Note: the PDK is modified. The flow below ran on ASAP7 with modified .lib files, in which the cells' delays, pin capacitances and power were randomly rescaled. The results are therefore not those of the original ASAP7. The other PDK files (.lef, .gds, wire RC) are unchanged.

## config.mk

```make
export PLATFORM = asap7
export DESIGN_NAME = ifu_wide_flat
export DESIGN_NICKNAME = d
export VERILOG_FILES = /design/src/rtl/ifu_wide_pkg.sv /design/src/rtl/ifu_wide_if.sv /design/src/rtl/ifu_wide_fifo.sv /design/src/rtl/ifu_wide_predecode.sv /design/src/rtl/ifu_wide.sv /design/src/flat_wrapper.sv
export SDC_FILE = /design/constraint.sdc
export NUM_CORES = 2
export LEC_CHECK = 0
export ABC_CLOCK_PERIOD_IN_PS = 470
export BC_NLDM_LIB_FILES = /design/modified/asap7sc7p5t_AO_RVT_FF_nldm_211120.lib /design/modified/asap7sc7p5t_INVBUF_RVT_FF_nldm_220122.lib /design/modified/asap7sc7p5t_OA_RVT_FF_nldm_211120.lib /design/modified/asap7sc7p5t_SIMPLE_RVT_FF_nldm_211120.lib /design/modified/asap7sc7p5t_SEQ_RVT_FF_nldm_220123.lib
export BUFFER_PORTS_ARGS = -buffer_cell BUFx2_ASAP7_75t_R
export CELL_PAD_IN_SITES_DETAIL_PLACEMENT = 0
export CELL_PAD_IN_SITES_GLOBAL_PLACEMENT = 1
export CORE_UTILIZATION = 30
export CORNER = BC
export DETAILED_ROUTE_END_ITERATION = 7
export HOLD_SLACK_MARGIN = 8.0
export PLACE_DENSITY_LB_ADDON = 0.1
export SYNTH_ARGS = -nofsm -noshare
export SYNTH_HDL_FRONTEND = slang
export SYNTH_SLANG_ARGS = --single-unit
```

## constraint.sdc

```tcl
# times in ps, capacitances in fF
create_clock -name clk -period 470 [get_ports clk]
set_clock_uncertainty 15 [all_clocks]
set_input_delay 70.5 -clock clk [delete_from_list [all_inputs] [get_ports clk]]
set_output_delay 70.5 -clock clk [all_outputs]
set_load 5 [all_outputs]
```

## src/rtl/ifu_wide_pkg.sv

```systemverilog
// Shared types for the wide fetch unit: fetch entries, packets, miss FSM.
// Width parameters live here because the packet structs depend on them.
package ifu_wide_pkg;
    localparam int ADDR_WIDTH  = 32;
    localparam int INSTR_WIDTH = 32;
    localparam int BLOCK_BITS  = 64;
    localparam int FETCH_WIDTH = 2;
    localparam int IPB         = BLOCK_BITS / INSTR_WIDTH;
    localparam int OFF_W       = $clog2(IPB);
    localparam int BLK_OFF_W   = $clog2(BLOCK_BITS / 8);

    localparam logic [6:0] OP_JAL    = 7'b1101111;
    localparam logic [6:0] OP_BRANCH = 7'b1100011;

    typedef logic [ADDR_WIDTH-1:0]  addr_t;
    typedef logic [INSTR_WIDTH-1:0] instr_t;
    typedef logic [BLOCK_BITS-1:0]  block_t;

    typedef struct packed {
        instr_t instr;
        addr_t  pc;
        logic   is_cond_br;
        logic   br_dir_pred;
        addr_t  br_target_pred;
    } ififo_entry_t;

    typedef struct packed {
        ififo_entry_t [FETCH_WIDTH-1:0] slot;
        logic [FETCH_WIDTH-1:0]         mask;
    } fetch_pkt_t;

    localparam int PKT_W = $bits(fetch_pkt_t);

    typedef enum logic [1:0] {IDLE, REQ, WAIT, DRAIN} fsm_t;
endpackage

```

## src/rtl/ifu_wide_if.sv

```systemverilog
// Bus bundles around the fetch unit: I$ lookup/refill, DRAM miss port,
// and the packet handshake towards dispatch.
interface ifu_icache_if;
    import ifu_wide_pkg::*;
    addr_t  icache_addr;
    logic   icache_hit;
    block_t icache_block;
    logic   icache_we;
    addr_t  icache_waddr;
    block_t icache_wdata;
    modport master (
        output icache_addr, icache_we, icache_waddr, icache_wdata,
        input  icache_hit, icache_block
    );
    modport slave (
        input  icache_addr, icache_we, icache_waddr, icache_wdata,
        output icache_hit, icache_block
    );
endinterface

interface ifu_dram_if;
    import ifu_wide_pkg::*;
    logic   dram_req_valid;
    logic   dram_req_ready;
    addr_t  dram_req_addr;
    logic   dram_resp_valid;
    block_t dram_resp_data;
    modport master (
        output dram_req_valid, dram_req_addr,
        input  dram_req_ready, dram_resp_valid, dram_resp_data
    );
    modport slave (
        input  dram_req_valid, dram_req_addr,
        output dram_req_ready, dram_resp_valid, dram_resp_data
    );
endinterface

interface ifu_pkt_if;
    import ifu_wide_pkg::*;
    logic       pkt_valid;
    logic       pkt_ready;
    fetch_pkt_t pkt_data;
    modport master (output pkt_valid, pkt_data, input pkt_ready);
    modport slave  (input pkt_valid, pkt_data, output pkt_ready);
endinterface

```

## src/rtl/ifu_wide_fifo.sv

```systemverilog
// Circular packet queue; flush empties it, full blocks enqueue outright
// and a fresh entry only becomes visible at the output a cycle later.
module fifo #(
    parameter int ENTRY_WIDTH = 8,
    parameter int N_ENTRIES   = 8
) (
    input  logic                   clk,
    input  logic                   rst_aL,
    input  logic                   flush,
    input  logic                   enq,
    input  logic [ENTRY_WIDTH-1:0] enq_data,
    output logic                   full,
    input  logic                   deq,
    output logic                   valid,
    output logic [ENTRY_WIDTH-1:0] deq_data
);
    localparam int PW = $clog2(N_ENTRIES);

    logic [ENTRY_WIDTH-1:0] mem [N_ENTRIES];
    logic [PW-1:0]          wr_ptr;
    logic [PW-1:0]          rd_ptr;
    logic [PW:0]            count;
    logic                   do_enq;
    logic                   do_deq;

    assign full     = count == (PW+1)'(N_ENTRIES);
    assign valid    = count != '0;
    assign deq_data = mem[rd_ptr];
    assign do_enq   = enq & ~full;
    assign do_deq   = deq & valid;

    always_ff @(posedge clk or negedge rst_aL) begin
        if (!rst_aL) begin
            wr_ptr <= '0;
            rd_ptr <= '0;
            count  <= '0;
        end else if (flush) begin
            wr_ptr <= '0;
            rd_ptr <= '0;
            count  <= '0;
        end else begin
            if (do_enq) wr_ptr <= wr_ptr + 1'b1;
            if (do_deq) rd_ptr <= rd_ptr + 1'b1;
            count <= count + (PW+1)'(do_enq) - (PW+1)'(do_deq);
        end
    end

    always_ff @(posedge clk) begin
        if (do_enq && !flush) mem[wr_ptr] <= enq_data;
    end
endmodule

```

## src/rtl/ifu_wide_predecode.sv

```systemverilog
// One fetch slot: spots JAL / conditional branches and forms the
// static (backward-taken) prediction and its target.
module ifu_predecode
    import ifu_wide_pkg::*;
(
    input  instr_t instr,
    input  addr_t  pc,
    output logic   is_cond_br,
    output logic   taken,
    output addr_t  target
);
    logic  is_jal;
    addr_t imm_j;
    addr_t imm_b;

    assign is_jal     = instr[6:0] == OP_JAL;
    assign is_cond_br = instr[6:0] == OP_BRANCH;

    assign imm_j = {{(ADDR_WIDTH-20){instr[31]}}, instr[19:12],
                    instr[20], instr[30:21], 1'b0};
    assign imm_b = {{(ADDR_WIDTH-12){instr[31]}}, instr[7],
                    instr[30:25], instr[11:8], 1'b0};

    assign taken  = is_jal | (is_cond_br & instr[31]);
    assign target = pc + (is_jal ? imm_j : imm_b);
endmodule

```

## src/rtl/ifu_wide.sv

```systemverilog
// Multi-issue fetch: PC, slot masking with static prediction, I$ miss
// handling towards DRAM, and the packet FIFO feeding dispatch.
module ifu_wide
    import ifu_wide_pkg::*;
#(
    parameter int    FIFO_DEPTH = 8,
    parameter addr_t RESET_PC   = '0
) (
    input  logic  clk,
    input  logic  rst_aL,
    input  addr_t recovery_PC,
    input  logic  recovery_PC_valid,
    input  logic  backend_stall,
    ifu_icache_if.master ic,
    ifu_dram_if.master   dram,
    ifu_pkt_if.master    pkt
);
    fsm_t   state;
    addr_t  pc;
    addr_t  req_addr;
    addr_t  npc;
    block_t wdata;
    logic   req_valid;
    logic   we;
    logic   fifo_full;
    logic   fire;
    logic   stop;

    logic [OFF_W-1:0]       off;
    instr_t                 blk_words [IPB];
    logic [OFF_W-1:0]       slot_idx  [FETCH_WIDTH];
    instr_t                 slot_instr [FETCH_WIDTH];
    addr_t                  slot_pc   [FETCH_WIDTH];
    addr_t                  slot_tgt  [FETCH_WIDTH];
    logic [FETCH_WIDTH-1:0] in_blk;
    logic [FETCH_WIDTH-1:0] is_br;
    logic [FETCH_WIDTH-1:0] taken;
    logic [FETCH_WIDTH-1:0] mask;
    fetch_pkt_t             pkt_in;

    assign off = pc[2 +: OFF_W];

    for (genvar w = 0; w < IPB; w++) begin : g_word
        assign blk_words[w] = ic.icache_block[w*INSTR_WIDTH +: INSTR_WIDTH];
    end

    for (genvar i = 0; i < FETCH_WIDTH; i++) begin : g_slot
        assign slot_pc[i]    = pc + addr_t'(4 * i);
        assign slot_idx[i]   = off + OFF_W'(i);
        assign in_blk[i]     = ({1'b0, off} + (OFF_W+1)'(i)) < (OFF_W+1)'(IPB);
        assign slot_instr[i] = blk_words[slot_idx[i]];
        ifu_predecode u_pd (
            .instr      (slot_instr[i]),
            .pc         (slot_pc[i]),
            .is_cond_br (is_br[i]),
            .taken      (taken[i]),
            .target     (slot_tgt[i])
        );
    end

    // Slots past the block end or after a predicted-taken slot are dropped
    always_comb begin
        stop   = 1'b0;
        npc    = pc;
        mask   = '0;
        pkt_in = '0;
        for (int i = 0; i < FETCH_WIDTH; i++) begin
            if (in_blk[i] && !stop) begin
                mask[i] = 1'b1;
                stop    = taken[i];
                npc     = taken[i] ? slot_tgt[i] : slot_pc[i] + addr_t'(4);
                pkt_in.slot[i].instr          = slot_instr[i];
                pkt_in.slot[i].pc             = slot_pc[i];
                pkt_in.slot[i].is_cond_br     = is_br[i];
                pkt_in.slot[i].br_dir_pred    = taken[i];
                pkt_in.slot[i].br_target_pred = npc;
            end
        end
        pkt_in.mask = mask;
    end

    // The refill write lands at the end of the we cycle, so that lookup is ignored
    assign fire = (state == IDLE) & ~we & ic.icache_hit & ~fifo_full
                & ~backend_stall & ~recovery_PC_valid;

    always_ff @(posedge clk or negedge rst_aL) begin
        if (!rst_aL) begin
            state     <= IDLE;
            pc        <= RESET_PC;
            req_valid <= 1'b0;
            req_addr  <= '0;
            we        <= 1'b0;
            wdata     <= '0;
        end else begin
            we <= 1'b0;
            if (recovery_PC_valid) pc <= recovery_PC;
            else if (fire)         pc <= npc;
            if ((state == WAIT || state == DRAIN) && dram.dram_resp_valid) begin
                we    <= 1'b1;
                wdata <= dram.dram_resp_data;
                state <= IDLE;
            end else begin
                unique case (state)
                    IDLE: begin
                        if (!recovery_PC_valid && !we && !ic.icache_hit) begin
                            state     <= REQ;
                            req_valid <= 1'b1;
                            req_addr  <= {pc[ADDR_WIDTH-1:BLK_OFF_W], BLK_OFF_W'(0)};
                        end
                    end
                    REQ: begin
                        if (dram.dram_req_ready) begin
                            req_valid <= 1'b0;
                            state     <= recovery_PC_valid ? DRAIN : WAIT;
                        end else if (recovery_PC_valid) begin
                            req_valid <= 1'b0;
                            state     <= IDLE;
                        end
                    end
                    WAIT: begin
                        if (recovery_PC_valid) state <= DRAIN;
                    end
                    DRAIN: ;
                    default: state <= IDLE;
                endcase
            end
        end
    end

    assign ic.icache_addr    = pc;
    assign ic.icache_we      = we;
    assign ic.icache_waddr   = req_addr;
    assign ic.icache_wdata   = wdata;
    assign dram.dram_req_valid = req_valid;
    assign dram.dram_req_addr  = req_addr;

    fifo #(
        .ENTRY_WIDTH (PKT_W),
        .N_ENTRIES   (FIFO_DEPTH)
    ) u_fifo (
        .clk      (clk),
        .rst_aL   (rst_aL),
        .flush    (recovery_PC_valid),
        .enq      (fire),
        .enq_data (pkt_in),
        .full     (fifo_full),
        .deq      (pkt.pkt_ready),
        .valid    (pkt.pkt_valid),
        .deq_data (pkt.pkt_data)
    );
endmodule

```

## src/flat_wrapper.sv

```systemverilog
// flat-port wrapper written by rule: the top's interface ports become plain ports
module ifu_wide_flat import ifu_wide_pkg::*;
#(
    parameter int    FIFO_DEPTH = 8,
    parameter addr_t RESET_PC   = '0
)
  (clk, rst_aL, recovery_PC, recovery_PC_valid, backend_stall, ic_icache_addr, ic_icache_we, ic_icache_waddr, ic_icache_wdata, ic_icache_hit, ic_icache_block, dram_dram_req_valid, dram_dram_req_addr, dram_dram_req_ready, dram_dram_resp_valid, dram_dram_resp_data, pkt_pkt_valid, pkt_pkt_data, pkt_pkt_ready);
  ifu_icache_if ic_i ();
  ifu_dram_if dram_i ();
  ifu_pkt_if pkt_i ();
  input  logic clk;
  input  logic rst_aL;
  input  addr_t recovery_PC;
  input  logic recovery_PC_valid;
  input  logic backend_stall;
  output wire logic [$bits(ic_i.icache_addr)-1:0] ic_icache_addr;
  output wire logic [$bits(ic_i.icache_we)-1:0] ic_icache_we;
  output wire logic [$bits(ic_i.icache_waddr)-1:0] ic_icache_waddr;
  output wire logic [$bits(ic_i.icache_wdata)-1:0] ic_icache_wdata;
  input wire logic [$bits(ic_i.icache_hit)-1:0] ic_icache_hit;
  input wire logic [$bits(ic_i.icache_block)-1:0] ic_icache_block;
  output wire logic [$bits(dram_i.dram_req_valid)-1:0] dram_dram_req_valid;
  output wire logic [$bits(dram_i.dram_req_addr)-1:0] dram_dram_req_addr;
  input wire logic [$bits(dram_i.dram_req_ready)-1:0] dram_dram_req_ready;
  input wire logic [$bits(dram_i.dram_resp_valid)-1:0] dram_dram_resp_valid;
  input wire logic [$bits(dram_i.dram_resp_data)-1:0] dram_dram_resp_data;
  output wire logic [$bits(pkt_i.pkt_valid)-1:0] pkt_pkt_valid;
  output wire logic [$bits(pkt_i.pkt_data)-1:0] pkt_pkt_data;
  input wire logic [$bits(pkt_i.pkt_ready)-1:0] pkt_pkt_ready;
  assign ic_icache_addr = ic_i.icache_addr;
  assign ic_icache_we = ic_i.icache_we;
  assign ic_icache_waddr = ic_i.icache_waddr;
  assign ic_icache_wdata = ic_i.icache_wdata;
  assign ic_i.icache_hit = ic_icache_hit;
  assign ic_i.icache_block = ic_icache_block;
  assign dram_dram_req_valid = dram_i.dram_req_valid;
  assign dram_dram_req_addr = dram_i.dram_req_addr;
  assign dram_i.dram_req_ready = dram_dram_req_ready;
  assign dram_i.dram_resp_valid = dram_dram_resp_valid;
  assign dram_i.dram_resp_data = dram_dram_resp_data;
  assign pkt_pkt_valid = pkt_i.pkt_valid;
  assign pkt_pkt_data = pkt_i.pkt_data;
  assign pkt_i.pkt_ready = pkt_pkt_ready;
  ifu_wide #(.FIFO_DEPTH(FIFO_DEPTH), .RESET_PC(RESET_PC)) u_core (.clk(clk), .rst_aL(rst_aL), .recovery_PC(recovery_PC), .recovery_PC_valid(recovery_PC_valid), .backend_stall(backend_stall), .ic(ic_i), .dram(dram_i), .pkt(pkt_i));
endmodule
```

## asap7_excerpts/config.mk

```make
# Excerpt of asap7/config.mk
# The design's config.mk overrides what is set with ?=.
export DONT_USE_CELLS          = *x1p*_ASAP7* *xp*_ASAP7*
export DONT_USE_CELLS          += SDF* ICG*
export IO_PLACER_H             ?= M4
export IO_PLACER_V             ?= M5
export PLACE_DENSITY ?= 0.60
export MIN_ROUTING_LAYER       ?= M2
export MIN_CLK_ROUTING_LAYER   ?= M4
export MAX_ROUTING_LAYER       ?= M7
```

## asap7_excerpts/tech.lef

```lef
# Excerpt of asap7/lef/asap7_tech_1x_201209.lef
LAYER M2
  TYPE ROUTING ;
  DIRECTION HORIZONTAL ;
  WIDTH 0.018 ;
  PITCH 0.045 0.036 ;
END M2
LAYER M3
  TYPE ROUTING ;
  DIRECTION VERTICAL ;
  PITCH 0.036 ;
  WIDTH 0.018 ;
END M3
LAYER M4
  TYPE ROUTING ;
  DIRECTION HORIZONTAL ;
  PITCH 0.048 ;
  WIDTH 0.024 ;
END M4
LAYER M5
  TYPE ROUTING ;
  DIRECTION VERTICAL ;
  PITCH 0.048 ;
  WIDTH 0.024 ;
END M5
LAYER M6
  TYPE ROUTING ;
  DIRECTION HORIZONTAL ;
  PITCH 0.064 ;
  WIDTH 0.032 ;
END M6
LAYER M7
  TYPE ROUTING ;
  DIRECTION VERTICAL ;
  PITCH 0.064 ;
  WIDTH 0.032 ;
  TYPE ROUTING ;
  DIRECTION VERTICAL ;
END M7
# Excerpt of asap7/lef/asap7sc7p5t_28_R_1x_220121a.lef
SITE asap7sc7p5t
  CLASS CORE ;
  SIZE 0.054 BY 0.270 ;
END asap7sc7p5t
```

## asap7_excerpts/setRC.tcl

```tcl
# Excerpt of asap7/setRC.tcl
# kohm/um and fF/um, for estimates until the routed wires are extracted.
set_layer_rc -layer M2 -resistance 4.62311E-02 -capacitance 1.84542E-01
set_layer_rc -layer M3 -resistance 3.63251E-02 -capacitance 1.53955E-01
set_layer_rc -layer M4 -resistance 2.03083E-02 -capacitance 1.89434E-01
set_layer_rc -layer M5 -resistance 1.93005E-02 -capacitance 1.71593E-01
set_layer_rc -layer M6 -resistance 1.18619E-02 -capacitance 1.76146E-01
set_layer_rc -layer M7 -resistance 1.25311E-02 -capacitance 1.47030E-01
set_wire_rc -signal -resistance 3.23151E-02 -capacitance 1.73323E-01
set_wire_rc -clock -resistance 5.13971E-02 -capacitance 1.44549E-01
```

## asap7_excerpts/modified/cells.lib

```liberty
/* Modified .lib (not the original ASAP7 values) */
/* Excerpt of the modified library that the flow read. It holds, for a selection of cell families,
   the type with the most total area after synthesis. It also covers part of the worst setup path
   after synthesis. Some of that path's arcs have their delay table, with only the index points near
   the path's slews and loads. Of an arc's conditions, only those that set its delay on the path are
   kept. The other tables are samples, cut to their first index points. All files have the units and
   conditions of the first. Other cells, attributes and tables are omitted. */
/* /design/modified/asap7sc7p5t_AO_RVT_FF_nldm_211120.lib (modified) */
library (asap7sc7p5t_AO_RVT_FF_nldm_211120) {
  delay_model : table_lookup;
  capacitive_load_unit (1,ff);
  leakage_power_unit : "1pW";
  time_unit : "1ps";
  voltage_unit : "1V";
  nom_voltage : 0.77;
  lu_table_template (delay_template_7x7_x1) {
    variable_1 : input_net_transition;
    variable_2 : total_output_net_capacitance;
  }
  power_lut_template (power_template_7x7_x1) {
    variable_1 : input_transition_time;
    variable_2 : total_output_net_capacitance;
  }
  cell (AO21x1_ASAP7_75t_R) {
    area : 0.08748;
    leakage_power () {
      value : 83.6554;
    }
    pin (Y) {
      direction : output;
      function : "(A1 * A2) + (B)";
      internal_power () {
        related_pin : "B";
        when : "(!A1 * !A2)";
        rise_power (power_template_7x7_x1) {
          index_1 ("5, 10");
          index_2 ("0.72, 1.44");
          values ( \
            "0.173143, 0.181288", \
            "0.164829, 0.171532" \
          );
        }
      }
    }
    pin (A1) {
      direction : input;
      capacitance : 0.589008;
    }
    pin (A2) {
      direction : input;
      capacitance : 0.602464;
    }
    pin (B) {
      direction : input;
      capacitance : 0.60274;
    }
  }
  cell (AO33x2_ASAP7_75t_R) {
    area : 0.1458;
    pin (Y) {
      direction : output;
      function : "(A1 * A2 * A3) + (B1 * B2 * B3)";
      timing () {
        related_pin : "A1";
        timing_sense : positive_unate;
        timing_type : combinational;
        when : "(A2 * A3 * B1 * B2 * !B3)";
        cell_fall (delay_template_7x7_x1) {
          index_1 ("20, 40");
          index_2 ("1.44, 2.88");
          values ( \
            "25.5573, 27.9823", \
            "29.2804, 31.7186" \
          );
        }
      }
    }
    pin (A1) {
      direction : input;
      capacitance : 0.518559;
    }
    pin (A2) {
      direction : input;
      capacitance : 0.457396;
    }
    pin (A3) {
      direction : input;
      capacitance : 0.489143;
    }
    pin (B1) {
      direction : input;
      capacitance : 0.550393;
    }
    pin (B2) {
      direction : input;
      capacitance : 0.495037;
    }
    pin (B3) {
      direction : input;
      capacitance : 0.51535;
    }
  }
}
/* /design/modified/asap7sc7p5t_INVBUF_RVT_FF_nldm_220122.lib (modified) */
library (asap7sc7p5t_INVBUF_RVT_FF_nldm_211120) {
  lu_table_template (delay_template_7x7_x1) {
    variable_1 : input_net_transition;
    variable_2 : total_output_net_capacitance;
  }
  cell (BUFx2_ASAP7_75t_R) {
    area : 0.0729;
    leakage_power () {
      value : 46.0987;
    }
    pin (Y) {
      direction : output;
      function : "A";
      timing () {
        related_pin : "A";
        timing_sense : positive_unate;
        timing_type : combinational;
        cell_rise (delay_template_7x7_x1) {
          index_1 ("5, 10");
          index_2 ("2.88, 5.76");
          values ( \
            "13.3283, 16.9373", \
            "14.6801, 18.2912" \
          );
        }
      }
    }
    pin (A) {
      direction : input;
      capacitance : 0.496256;
    }
  }
  cell (INVx1_ASAP7_75t_R) {
    area : 0.04374;
    leakage_power () {
      value : 37.1825;
    }
    pin (Y) {
      direction : output;
      function : "!A";
      timing () {
        related_pin : "A";
        timing_sense : negative_unate;
        timing_type : combinational;
        cell_rise (delay_template_7x7_x1) {
          index_1 ("5, 10, 20");
          index_2 ("1.44, 2.88");
          values ( \
            "5.61338, 8.64149", \
            "6.9302, 9.94468", \
            "9.12813, 12.6987" \
          );
        }
      }
    }
    pin (A) {
      direction : input;
      capacitance : 0.615344;
    }
  }
}
/* /design/modified/asap7sc7p5t_OA_RVT_FF_nldm_211120.lib (modified) */
library (asap7sc7p5t_OA_RVT_FF_nldm_211120) {
  lu_table_template (delay_template_7x7_x1) {
    variable_1 : input_net_transition;
    variable_2 : total_output_net_capacitance;
  }
  cell (OA21x2_ASAP7_75t_R) {
    area : 0.10206;
    leakage_power () {
      value : 80.5072;
    }
    pin (Y) {
      direction : output;
      function : "(A1 * B) + (A2 * B)";
    }
    pin (A1) {
      direction : input;
      capacitance : 0.624541;
    }
    pin (A2) {
      direction : input;
      capacitance : 0.654975;
    }
    pin (B) {
      direction : input;
      capacitance : 0.642684;
    }
  }
  cell (OA222x2_ASAP7_75t_R) {
    area : 0.17496;
    pin (Y) {
      direction : output;
      function : "(A1 * B1 * C1) + (A1 * B1 * C2) + (A1 * B2 * C1) + (A1 * B2 * C2) + (A2 * B1 * C1) + (A2 * B1 * C2) + (A2 * B2 * C1) + (A2 * B2 * C2)";
      timing () {
        related_pin : "B1";
        timing_sense : positive_unate;
        timing_type : combinational;
        when : "(!A1 * A2 * !B2 * !C1 * C2)";
        cell_rise (delay_template_7x7_x1) {
          index_1 ("10, 20, 40");
          index_2 ("1.44, 2.88");
          values ( \
            "25.3841, 28.4009", \
            "27.2954, 30.302", \
            "30.968, 34.0004" \
          );
        }
      }
    }
    pin (A1) {
      direction : input;
      capacitance : 0.659376;
    }
    pin (A2) {
      direction : input;
      capacitance : 0.615455;
    }
    pin (B1) {
      direction : input;
      capacitance : 0.614209;
    }
    pin (B2) {
      direction : input;
      capacitance : 0.568206;
    }
    pin (C1) {
      direction : input;
      capacitance : 0.617754;
    }
    pin (C2) {
      direction : input;
      capacitance : 0.584031;
    }
  }
}
/* /design/modified/asap7sc7p5t_SIMPLE_RVT_FF_nldm_211120.lib (modified) */
library (asap7sc7p5t_SIMPLE_RVT_FF_nldm_250407) {
  lu_table_template (delay_template_7x7) {
    variable_1 : input_net_transition;
    variable_2 : total_output_net_capacitance;
  }
  power_lut_template (power_template_7x7) {
    variable_1 : input_transition_time;
    variable_2 : total_output_net_capacitance;
  }
  cell (AND2x2_ASAP7_75t_R) {
    area : 0.08748;
    cell_leakage_power : 65.8004;
    leakage_power () {
      value : 65.8004;
    }
    pin (Y) {
      direction : output;
      function : "(A * B)";
      timing () {
        related_pin : "A";
        timing_sense : positive_unate;
        timing_type : combinational;
        cell_fall (delay_template_7x7) {
          index_1 ("10, 20");
          index_2 ("1.44, 2.88, 5.76");
          values ( \
            "18.7984, 21.3706, 25.7479", \
            "22.5899, 25.1633, 29.5454" \
          );
        }
      }
    }
    pin (A) {
      direction : input;
      capacitance : 0.475043;
    }
    pin (B) {
      direction : input;
      capacitance : 0.484689;
    }
  }
  cell (FAx1_ASAP7_75t_R) {
    area : 0.20412;
    pin (CON) {
      direction : output;
      function : "(!A * !B) + (!A * !CI) + (!B * !CI)";
      timing () {
        related_pin : "B";
        timing_sense : negative_unate;
        timing_type : combinational;
        when : "(A * !CI)";
        cell_fall (delay_template_7x7) {
          index_1 ("10, 20, 40");
          index_2 ("1.44, 2.88");
          values ( \
            "15.4626, 20.9628", \
            "18.181, 23.7304", \
            "22.8796, 29.2482" \
          );
        }
      }
    }
    pin (SN) {
      direction : output;
      function : "(A * B * !CI) + (A * !B * CI) + (!A * B * CI) + (!A * !B * !CI)";
    }
    pin (A) {
      direction : input;
      capacitance : 1.85938;
    }
    pin (B) {
      direction : input;
      capacitance : 2.0402;
    }
    pin (CI) {
      direction : input;
      capacitance : 1.50267;
    }
  }
  cell (MAJx2_ASAP7_75t_R) {
    area : 0.13122;
    cell_leakage_power : 150.917;
    leakage_power () {
      value : 150.917;
    }
    pin (Y) {
      direction : output;
      function : "(A * B) + (A * C) + (B * C)";
    }
    pin (A) {
      direction : input;
      capacitance : 0.600681;
    }
    pin (B) {
      direction : input;
      capacitance : 1.13814;
    }
    pin (C) {
      direction : input;
      capacitance : 0.980125;
    }
  }
  cell (NAND2x1_ASAP7_75t_R) {
    area : 0.08748;
    cell_leakage_power : 51.8462;
    leakage_power () {
      value : 51.8462;
    }
    pin (Y) {
      direction : output;
      function : "(!A) + (!B)";
      internal_power () {
        related_pin : "B";
        rise_power (power_template_7x7) {
          index_1 ("5, 10, 20");
          index_2 ("0.72, 1.44");
          values ( \
            "0.341869, 0.373774", \
            "0.311805, 0.339486", \
            "0.301176, 0.317736" \
          );
        }
      }
    }
    pin (A) {
      direction : input;
      capacitance : 1.25162;
    }
    pin (B) {
      direction : input;
      capacitance : 1.25344;
    }
  }
  cell (NAND3x1_ASAP7_75t_R) {
    area : 0.16038;
    pin (Y) {
      direction : output;
      function : "(!A) + (!B) + (!C)";
      timing () {
        related_pin : "C";
        timing_sense : negative_unate;
        timing_type : combinational;
        cell_fall (delay_template_7x7) {
          index_1 ("5, 10, 20");
          index_2 ("1.44, 2.88, 5.76");
          values ( \
            "8.76883, 11.8011, 17.817", \
            "9.69359, 12.7492, 18.7843", \
            "10.8619, 14.155, 20.3404" \
          );
        }
      }
    }
    pin (A) {
      direction : input;
      capacitance : 1.64799;
    }
    pin (B) {
      direction : input;
      capacitance : 1.60307;
    }
    pin (C) {
      direction : input;
      capacitance : 1.54676;
    }
  }
  cell (NOR2x1_ASAP7_75t_R) {
    area : 0.08748;
    cell_leakage_power : 37.157;
    leakage_power () {
      value : 37.157;
    }
    pin (Y) {
      direction : output;
      function : "(!A * !B)";
      timing () {
        related_pin : "A";
        timing_sense : negative_unate;
        timing_type : combinational;
        cell_rise (delay_template_7x7) {
          index_1 ("5, 10");
          index_2 ("0.72, 1.44, 2.88");
          values ( \
            "5.90341, 7.54702, 10.7617", \
            "6.96379, 8.65986, 11.8906" \
          );
        }
      }
    }
    pin (A) {
      direction : input;
      capacitance : 0.947813;
    }
    pin (B) {
      direction : input;
      capacitance : 0.960645;
    }
  }
  cell (OR2x2_ASAP7_75t_R) {
    area : 0.08748;
    pin (Y) {
      direction : output;
      function : "(A) + (B)";
      timing () {
        related_pin : "B";
        timing_sense : positive_unate;
        timing_type : combinational;
        cell_fall (delay_template_7x7) {
          index_1 ("5, 10");
          index_2 ("1.44, 2.88, 5.76");
          values ( \
            "19.1455, 22.0333, 26.8734", \
            "20.9045, 23.7974, 28.6349" \
          );
        }
      }
    }
    pin (A) {
      direction : input;
      capacitance : 0.585601;
    }
    pin (B) {
      direction : input;
      capacitance : 0.583483;
    }
  }
  cell (OR3x1_ASAP7_75t_R) {
    area : 0.08748;
    cell_leakage_power : 40.7718;
    leakage_power () {
      value : 40.7718;
    }
    pin (Y) {
      direction : output;
      function : "(A) + (B) + (C)";
    }
    pin (A) {
      direction : input;
      capacitance : 0.666769;
    }
    pin (B) {
      direction : input;
      capacitance : 0.625451;
    }
    pin (C) {
      direction : input;
      capacitance : 0.659193;
    }
  }
  cell (TIEHIx1_ASAP7_75t_R) {
    area : 0.04374;
    cell_leakage_power : 0.467017;
    leakage_power () {
      value : 0.467017;
    }
    pin (H) {
      direction : output;
      function : "1";
    }
  }
  cell (XNOR2x2_ASAP7_75t_R) {
    area : 0.16038;
    cell_leakage_power : 146.647;
    leakage_power () {
      value : 146.647;
    }
    pin (Y) {
      direction : output;
      function : "(A * B) + (!A * !B)";
      timing () {
        related_pin : "A";
        timing_sense : non_unate;
        timing_type : combinational;
        cell_rise (delay_template_7x7) {
          index_1 ("5, 10");
          index_2 ("1.44, 2.88");
          values ( \
            "15.5515, 17.252", \
            "16.418, 18.1226" \
          );
        }
      }
    }
    pin (A) {
      direction : input;
      capacitance : 1.34198;
    }
    pin (B) {
      direction : input;
      capacitance : 1.25778;
    }
  }
}
/* /design/modified/asap7sc7p5t_SEQ_RVT_FF_nldm_220123.lib (modified) */
library (asap7sc7p5t_SEQ_RVT_FF_nldm_220123) {
  lu_table_template (delay_template_7x7) {
    variable_1 : input_net_transition;
    variable_2 : total_output_net_capacitance;
  }
  power_lut_template (passive_power_template_7x1) {
    variable_1 : input_transition_time;
  }
  cell (DFFHQNx1_ASAP7_75t_R) {
    area : 0.2916;
    leakage_power () {
      value : 135.628;
    }
    pin (QN) {
      direction : output;
      function : "IQN";
      timing () {
        related_pin : "CLK";
        timing_sense : non_unate;
        timing_type : rising_edge;
        cell_rise (delay_template_7x7) {
          index_1 ("5, 10, 20");
          index_2 ("0.72, 1.44, 2.88");
          values ( \
            "30.717, 33.7484, 38.7049", \
            "32.1483, 35.1436, 40.1057", \
            "34.4814, 37.5147, 42.4703" \
          );
        }
      }
    }
    pin (CLK) {
      direction : input;
      capacitance : 0.51157;
      internal_power () {
        when : "(!D * !QN)";
        fall_power (passive_power_template_7x1) {
          index_1 ("5, 10");
          values ( \
            "1.11681, 1.10779" \
          );
        }
      }
    }
    pin (D) {
      direction : input;
      capacitance : 0.608923;
    }
    ff (IQN,IQNN) {
      clocked_on : "CLK";
      next_state : "!D";
    }
  }
}
```

(results with the modified .lib)
Word level (Yosys, flattened, before mapping)
Memory sizes are Yosys's and may differ from the RTL's.
Cells that the tools add are included.
{"block": "classes", "add_sub_neg": 10, "magnitude_cmp": 4, "eq_ne": 13, "muxes": 38, "bitwise_logic": 18, "n_reduce_logical": 22}
{"cell": "32-bit 2-to-1 mux", "n": 12}
{"cell": "98-bit 2-to-1 mux", "n": 2}
{"cell": "32-bit by 3-bit adder with 32-bit output, second input constant", "n": 2}
{"cell": "32-bit adder", "n": 2}
{"cell": "20-bit 2-to-1 mux", "n": 2}
{"cell": "7-bit == test, second input constant", "n": 4}
{"cell": "3-bit 2-to-1 mux", "n": 4}
{"cell": "1-bit 2-to-1 mux", "n": 10}
{"cell": "2-bit 2-to-1 mux", "n": 5}
{"cell": "1-bit AND", "n": 9}
{"cell": "3-bit inequality test, second input constant", "n": 3}
{"cell": "4-bit AND reduction", "n": 2}
{"cell": "2-bit nonzero test", "n": 4}
{"cell": "4-bit nonzero test", "n": 2}
{"cell": "3-bit by 1-bit adder with 3-bit output, second input constant", "n": 2}
{"cell": "2-bit one-hot mux with 3 select lines", "n": 1}
{"cell": "1-bit logical AND", "n": 5}
{"cell": "1-bit NOT", "n": 5}
{"cell": "4-bit by 1-bit adder with 4-bit output", "n": 1}
{"cell": "2-bit == test, second input constant", "n": 2}
{"cell": "4-bit == test, second input constant", "n": 1}
{"cell": "2-bit >= comparator, second input constant", "n": 2}
{"cell": "1-bit zero test", "n": 4}
{"cell": "4-bit 2-to-1 mux", "n": 1}
{"cell": "other kinds (16)", "n": 18}
{"block": "totals", "register_bits": 139, "ramBits": 1584, "input_bits": 168, "out_inout_bits": 361, "wordCells": 115, "memories": 1}
{"name": "u_core.u_fifo.mem", "depth": 8, "width": 198, "read_ports": 1, "rd_clocked_by_memory_dff": 0, "write_ports": 1, "line": "ifu_wide_fifo.sv:19", "source": "logic [ENTRY_WIDTH-1:0] mem [N_ENTRIES];"}

Logic depth before layout (Yosys ltp)
{"block": "depth", "ltp_word": 13, "mapped_depth": 22, "ltp_nobuf": 16}

Modules after synthesis
A second synthesis with hierarchy kept.
{"block": "hier_totals", "hier_cells": 11980, "area_unflattened_um2": 1406.912}
{"module": "fifo", "instances": 1, "cells_per_inst": 9803, "area_each_um2": 1162.857, "seq_area_each_um2": 465.685}
{"module": "ifu_wide", "instances": 1, "cells_per_inst": 1249, "area_each_um2": 146.748, "seq_area_each_um2": 48.901}
{"module": "ifu_predecode", "instances": 2, "cells_per_inst": 464, "area_each_um2": 48.653, "seq_area_each_um2": 0.000}

Least setup slack after synthesis
OpenSTA, ideal clock, no wires.
{"block": "synth_path", "kind": "input to register", "start": "input port ic_icache_block[4]", "end": "register u_core.pc[25] (netlist: u_core.ic.icache_addr[25])", "setup_ps": 13.5, "arrival_ps": 416.8, "required_ps": 441.5, "slack_ps": 24.7, "cell_stages": 18, "n_path_buf": 2, "path_cell_list": "OR2x2 -> OA33x2 -> BUFx2 -> OR4x1 -> AND2x2 -> INVx1 -> FAx1 -> AO33x2 -> NAND3x1 -> AO21x1 -> AO21x1 -> AO21x1 -> NAND3x1 -> AO21x1 -> NAND3x1 -> AND3x1 -> BUFx2 -> OA222x2"}
{"block": "synth_between", "elab_chain_cells": 12, "word_cells_on_any_way": 29, "classes_between": "add/sub (2); eq/ne (4); mux (15); bitwise (4); reduce/logical (4)"}
{"element": "start, declared", "line": "flat_wrapper.sv:21", "source": "input wire logic [$bits(ic_i.icache_block)-1:0] ic_icache_block;"}
{"element": "branches (longest 12 deep; another with 32-bit adder)"}
{"element": "end signal, assigned", "line": "ifu_wide.sv:96", "source": "if (recovery_PC_valid) pc <= recovery_PC;"}
{"element": "end signal, assigned", "line": "ifu_wide.sv:97", "source": "else if (fire) pc <= npc;"}
{"element": "end, declared", "line": "ifu_wide.sv:19", "source": "addr_t pc;"}
Several ways; the timed one is not identified. The select of a mux whose other input is x is not followed.
A chain may end at the register's enable or synchronous reset.

Worst setup path after layout
{"block": "layout_path", "start": "register u_core.pc[2] (netlist: u_core.ic.icache_addr[2])", "end": "register u_core.pc[27] (netlist: u_core.ic.icache_addr[27])"}
{"block": "layout_between", "elab_chain_cells": 13, "word_cells_on_any_way": 37, "classes_between": "add/sub (6); order compare (2); eq/ne (4); mux (15); bitwise (6); reduce/logical (4)"}
{"element": "branches (longest 13 deep; another with 32-bit by 3-bit adder with 32-bit output)"}
Several ways; the timed one is not identified. The select of a mux whose other input is x is not followed.

The excerpt's cells in the synthesized netlist
{"lib_cell": "DFFHQNx1", "n": 1552, "area_um2": 452.563}
{"lib_cell": "AO21x1", "n": 1493, "area_um2": 130.608}
{"lib_cell": "NAND2x1", "n": 1123, "area_um2": 98.240}
{"lib_cell": "OA21x2", "n": 944, "area_um2": 96.345}
{"lib_cell": "NOR2x1", "n": 804, "area_um2": 70.334}
{"lib_cell": "BUFx2", "n": 941, "area_um2": 68.599}
{"lib_cell": "INVx1", "n": 877, "area_um2": 38.360}
{"lib_cell": "AND2x2", "n": 432, "area_um2": 37.791}
{"lib_cell": "OR3x1", "n": 430, "area_um2": 37.616}
{"lib_cell": "XNOR2x2", "n": 128, "area_um2": 20.529}
{"lib_cell": "OR2x2", "n": 222, "area_um2": 19.421}
{"lib_cell": "MAJx2", "n": 21, "area_um2": 2.756}
{"lib_cell": "NAND3x1", "n": 15, "area_um2": 2.406}
{"lib_cell": "FAx1", "n": 2, "area_um2": 0.408}
{"lib_cell": "OA222x2", "n": 2, "area_um2": 0.350}
{"lib_cell": "AO33x2", "n": 2, "area_um2": 0.292}
{"lib_cell": "TIEHIx1", "n": 1, "area_um2": 0.044}
{"lib_cell": "other types (35)", "n": 1497, "area_um2": 212.314}
{"lib_cell": "total", "n": 10486, "area_um2": 1288.974}

Slew, load and delay along the worst setup path after synthesis
OpenSTA, ideal clock, no wires.
{"block": "synth_launch", "kind": "input to register", "port_arrival_ps": 70.5}
{"lib_cell": "OR2x2", "arc": "B -> Y", "edge_in_out": "fall -> fall", "input_transition_ps": 0.0, "fanout": 1, "load_fF": 0.61, "cell_delay_ps": 15.7}
{"lib_cell": "OA33x2", "arc": "A3 -> Y", "edge_in_out": "fall -> fall", "input_transition_ps": 7.0, "fanout": 4, "load_fF": 2.82, "cell_delay_ps": 31.1}
{"lib_cell": "BUFx2", "arc": "A -> Y", "edge_in_out": "fall -> fall", "input_transition_ps": 15.5, "fanout": 10, "load_fF": 7.19, "cell_delay_ps": 21.5}
{"lib_cell": "OR4x1", "arc": "B -> Y", "edge_in_out": "fall -> fall", "input_transition_ps": 18.3, "fanout": 2, "load_fF": 1.39, "cell_delay_ps": 34.4}
{"lib_cell": "AND2x2", "arc": "A -> Y", "edge_in_out": "fall -> fall", "input_transition_ps": 15.9, "fanout": 3, "load_fF": 2.83, "cell_delay_ps": 23.5}
{"lib_cell": "INVx1", "arc": "A -> Y", "edge_in_out": "fall -> rise", "input_transition_ps": 12.2, "fanout": 1, "load_fF": 2.04, "cell_delay_ps": 8.7}
{"lib_cell": "FAx1", "arc": "B -> CON", "edge_in_out": "rise -> fall", "input_transition_ps": 11.9, "fanout": 2, "load_fF": 1.86, "cell_delay_ps": 17.6}
{"lib_cell": "AO33x2", "arc": "A1 -> Y", "edge_in_out": "fall -> fall", "input_transition_ps": 26.9, "fanout": 2, "load_fF": 2.13, "cell_delay_ps": 28.0}
{"lib_cell": "NAND3x1", "arc": "B -> Y", "edge_in_out": "fall -> rise", "input_transition_ps": 10.7, "fanout": 2, "load_fF": 1.09, "cell_delay_ps": 12.8}
{"lib_cell": "AO21x1", "arc": "A2 -> Y", "edge_in_out": "rise -> rise", "input_transition_ps": 19.2, "fanout": 4, "load_fF": 2.29, "cell_delay_ps": 16.8}
{"lib_cell": "AO21x1", "arc": "A2 -> Y", "edge_in_out": "rise -> rise", "input_transition_ps": 13.9, "fanout": 3, "load_fF": 2.46, "cell_delay_ps": 16.2}
{"lib_cell": "AO21x1", "arc": "A2 -> Y", "edge_in_out": "rise -> rise", "input_transition_ps": 14.5, "fanout": 1, "load_fF": 1.55, "cell_delay_ps": 14.2}
{"lib_cell": "NAND3x1", "arc": "C -> Y", "edge_in_out": "rise -> fall", "input_transition_ps": 10.3, "fanout": 4, "load_fF": 3.37, "cell_delay_ps": 13.8}
{"lib_cell": "AO21x1", "arc": "A2 -> Y", "edge_in_out": "fall -> fall", "input_transition_ps": 21.0, "fanout": 2, "load_fF": 2.18, "cell_delay_ps": 17.9}
{"lib_cell": "NAND3x1", "arc": "B -> Y", "edge_in_out": "fall -> rise", "input_transition_ps": 11.6, "fanout": 1, "load_fF": 0.51, "cell_delay_ps": 11.4}
{"lib_cell": "AND3x1", "arc": "B -> Y", "edge_in_out": "rise -> rise", "input_transition_ps": 14.1, "fanout": 1, "load_fF": 0.50, "cell_delay_ps": 20.1}
{"lib_cell": "BUFx2", "arc": "A -> Y", "edge_in_out": "rise -> rise", "input_transition_ps": 9.0, "fanout": 9, "load_fF": 5.34, "cell_delay_ps": 17.5}
{"lib_cell": "OA222x2", "arc": "B1 -> Y", "edge_in_out": "rise -> rise", "input_transition_ps": 16.5, "fanout": 1, "load_fF": 0.61, "cell_delay_ps": 24.9}
{"block": "synth_path_end", "arrival_ps": 416.8, "required_ps": 441.5, "slack_ps": 24.7}

(results with the modified .lib)
==> results.yml <==
status:
  status: "complete, but fails checks"
  violations: "negative setup slack"
setup_path:
  cp-end-kind: "flop"
  cpPeakStageDelay_ps: 42
  crit_chain: "BUFx6f -> INVx4 -> BUFx6f -> BUFx6f -> AO21x1 -> XNOR2x2 -> OR4x1 -> OR3x1 -> OR5x1 -> AND3x1 -> OA31x2 -> OR3x1 -> AO31x2 -> XNOR2x2 -> AO21x1 -> AO21x1 -> BUFx2"
  critPathKind: "reg -> reg"
  path_max_fanout: 20
  startpoint: "u_core.ic.icache_addr[2]"
  crit_slowest_cell: "OR5x1"
  critPathArrivalTime_ps: 529
  start_kind: "flop"
  reg2reg_from: "u_core.ic.icache_addr[2]"
  worstPathRequired_ps: 528
route:
  drt-total-wl_um: 46200
  ant_nets: 0
  drc: 0
  drtIter0Drc: 2074
  avgRoutedWirePerCell_um: 3.81
  vias: 100000
  dr.pass1.iters: 4
  viasPerCell: 8.28
global_routing:
  busiest_layer: "M2"
  grt_use_m3_pct: 23.7
  grt_max_degree: 109
  grt_use_total_pct: 11.6
  grt_pass1_wl_um: 62400
  gr-usage-m4_pct: 2.62
  m2_usage_pct: 27.7
  overflow: 0
  grt_pass1_vias: 86200
floorplanning:
  boundaryPins: 529
  die_area_mm2: 0.00456
  die_x_um: 67.5
  core_mm2: 0.00428
  fp.dieH_um: 67.5
  fp-row-count: 242
  start_util_pct: 30.1
yosys:
  synth_flop_cell: "DFFHQNx1"
  yosys_warnings: 1
  yosysSeqAreaShare_pct: 39.2
  async_flop_share_pct: 8.22
  synth_area_per_cell_um2: 0.123
  synthDistinctLibCells: 52
  synth_cells: 10500
  ys_ff_latch: 1691
  synthesis.area_mm2: 0.00129
clock_network:
  numClockSinks: 1691
  htree_num_levels: 3
  cts_tree: "built"
  cts_buffers: 112
  root_buffer: "BUFx16f"
  clock_path_buffers: 4
  clk_pin_slew_ps: 12
  clock_latency_ps: 93
sta:
  setup_violations: 1
  report.final.slew_viol_count: 0
  timing.final.hold_violations: 0
  maxSlewHeadroom_pct: 11.2
  min_period_over_period_pct: 100
  period_needed_ps: 471
  fmax_ghz: 2.12
  worstMarginPinSlew_ps: 284
  fin_ws_ps: -0.694
  rsz0062_at_grt: "yes"
pwr:
  ir_drop_uv: 8080
  p_int_mw: 23.3
  power_switching_mw: 8.15
  p_per_area_mw_per_mm2: 21900
  swShare_pct: 25.9
  combPwrFrac_pct: 41.7
  sequentialPowerShare_pct: 34.5
  leakage_nw: 768
  clkPwrFrac_pct: 23.8
  p_total_mw: 31.5
place:
  port_buffers: 521
  placed_cells: 11400
  placed_cell_area_mm2: 0.00133
  routabilityCongestion: 0.612
  dp_hpwl_um: 32300
cells_and_area:
  layout_commonest_cell: "DFFHQNx1"
  final_nets: 11500
  drive_gt1_share_pct: 37.1
  area_growth_pct: 11.4
  fin_area_mm2: 0.00144
  final_cells: 12100
  antenna_cells: 0
  final_cell_mix: "DFFHQNx1, AO21x1, NAND2x1"
  fill_cells: 20400
min_path:
  hp-start: "u_core.u_fifo.mem[3][117]"
  hp-class: "reg -> reg"
run:
  max_cap_violations: 0
## what timing repair did
item / in CTS / in global routing
setup buffers: 4 / 5
endpoints found under the setup margin: 105 / 90
hold endpoints to repair: 420 / 0
pin swaps: 2 / 15
gates cloned: 0 / 3
gates resized for setup: 6 / 40
hold buffers: 515 / 0
## cell usage after synthesis, drive strengths merged, types with 2 or more instances
cell type	number	area share (%)
AND2	432	2.9
AND3	222	1.5
AND4	20	0.16
AND5	22	0.21
AO21	1496	10
AO211	8	0.14
AO22	24	0.24
AO221	23	0.26
AO222	2	0.027
AO31	23	0.42
AO32	16	0.14
AO33	2	0.023
AOI21	56	0.51
AOI211	10	0.14
AOI22	5	0.057
AOI221	4	0.063
BUF	974	5.6
DFFASRHQN	139	4.1
DFFHQN	1552	35
FA	2	0.032
INV	877	3.0
MAJ	21	0.21
NAND2	1124	7.6
NAND3	15	0.19
NOR2	804	5.5
NOR3	15	0.20
OA21	944	7.5
OA211	623	5.6
OA22	12	0.14
OA222	2	0.027
OA31	14	0.24
OAI21	124	1.1
OAI22	2	0.023
OR2	222	1.5
OR3	430	2.9
OR4	57	0.45
OR5	19	0.17
XNOR2	129	1.6
XOR2	16	0.20
## worst paths after layout
| path | slack [ps] | end | cells past startpoint |
|---|---|---|---|
| hold / removal | 22 | u_core.u_fifo.mem[3][117] | 2 |
| setup reg to reg | -0.7 | u_core.ic.icache_addr[27] | 17 |
| setup / recovery | -0.7 | u_core.ic.icache_addr[27] | 17 |
| hold reg to reg | 22 | u_core.u_fifo.mem[3][117] | 2 |
| min in group asynchronous | 38 | u_core.u_fifo.rd_ptr[1] | 7 |
| max in group asynchronous | 299 | u_core.dram.dram_req_addr[19] | 7 |
## area by class of cell
type | instances | area (µm²) | area share (%)
Tie cell | 146 | 6.39 | 0.445
Sequential cell | 1691 | 505 | 35.2
Clock inverter | 30 | 3.76 | 0.262
Multi-Input combinational cell | 6942 | 675 | 47.0
Tap cell | 728 | 21.2 | 1.48
Clock buffer | 169 | 57.3 | 3.99
Timing Repair Buffer | 1549 | 128 | 8.92
Inverter | 877 | 38.5 | 2.69
## cells by family (layout without fill, tap and decap cells)
family,count (synthesis),after routing,share of synthesized area [%]
DFF,1691,1691,39.2
other,2,146,0.00679
and+or+nand+nor,3382,3382,23.3
AOI/OAI and AO/OA,3392,3392,26.9
xor gates and xnor gates,145,145,1.81
adders and majority gates,23,23,0.245
buffers and inverters,1851,2625,8.55
## flip-flops by register name, indices dropped and copies added (netlist names)
name / cells
u_core.u_fifo.wr_ptr: 3
u_core.u_fifo.rd_ptr: 3
u_core.ic.icache_wdata: 64
u_core.ic.icache_addr: 32
u_core.u_fifo.count: 4
u_core.u_fifo.mem: 1552
u_core.dram.dram_req_valid: 1
u_core.ic.icache_we: 1
u_core.dram.dram_req_addr: 29
u_core.state: 2
## power groups by stage
stage | sequential [mW] | clock (mW) | combinational [mW]
2_1_floorplan | 11.0 | 0 | 10.3
3_3_place_gp | 11.1 | 0 | 12.8
3_5_place_dp | 11.1 | 0 | 12.8
4_1_cts | 10.9 | 7.56 | 13.1
5_1_grt | 10.9 | 7.73 | 13.6
6_report | 10.8 | 7.48 | 13.1
## routing by layer
| metal | wire length, µm | vias up |
|---|---|---|
| M7 | 0 | - |
| M6 | 0 | 0 |
| M5 | 1450 | 0 |
| M4 | 3340 | 695 |
| M3 | 22000 | 5113 |
| M2 | 19400 | 58300 |
| M1 | - | 36400 |
## critical path: cells and delay by family, from the launching register on
kind	cells	cell delay [ps]
AOI/OAI and AO/OA	5	79
xor gates and xnor gates	2	48
buffers and inverters	5	80
DFF	1	40
and+or+nand+nor	5	159
## through the flow
| step | setup TNS, ps | hold WS [ps] | setup WS (ps) | util, % |
|---|---|---|---|---|
| detailed placement | -3.19 | 21.9 | -0.812 | 31.2 |
| finish | -0.694 | 22.3 | -0.694 | 33.5 |
| global route | -66.7 | 20.1 | -7.85 | 33.5 |
| global placement | -25.8 | 21.7 | -2.70 | 31.2 |
| floorplan | 0 | 20.4 | 24.7 | - |
| CTS | 0 | 8.02 | 0.0586 | 33.5 |
No activity file was read; power rests on OpenSTA's default activity.
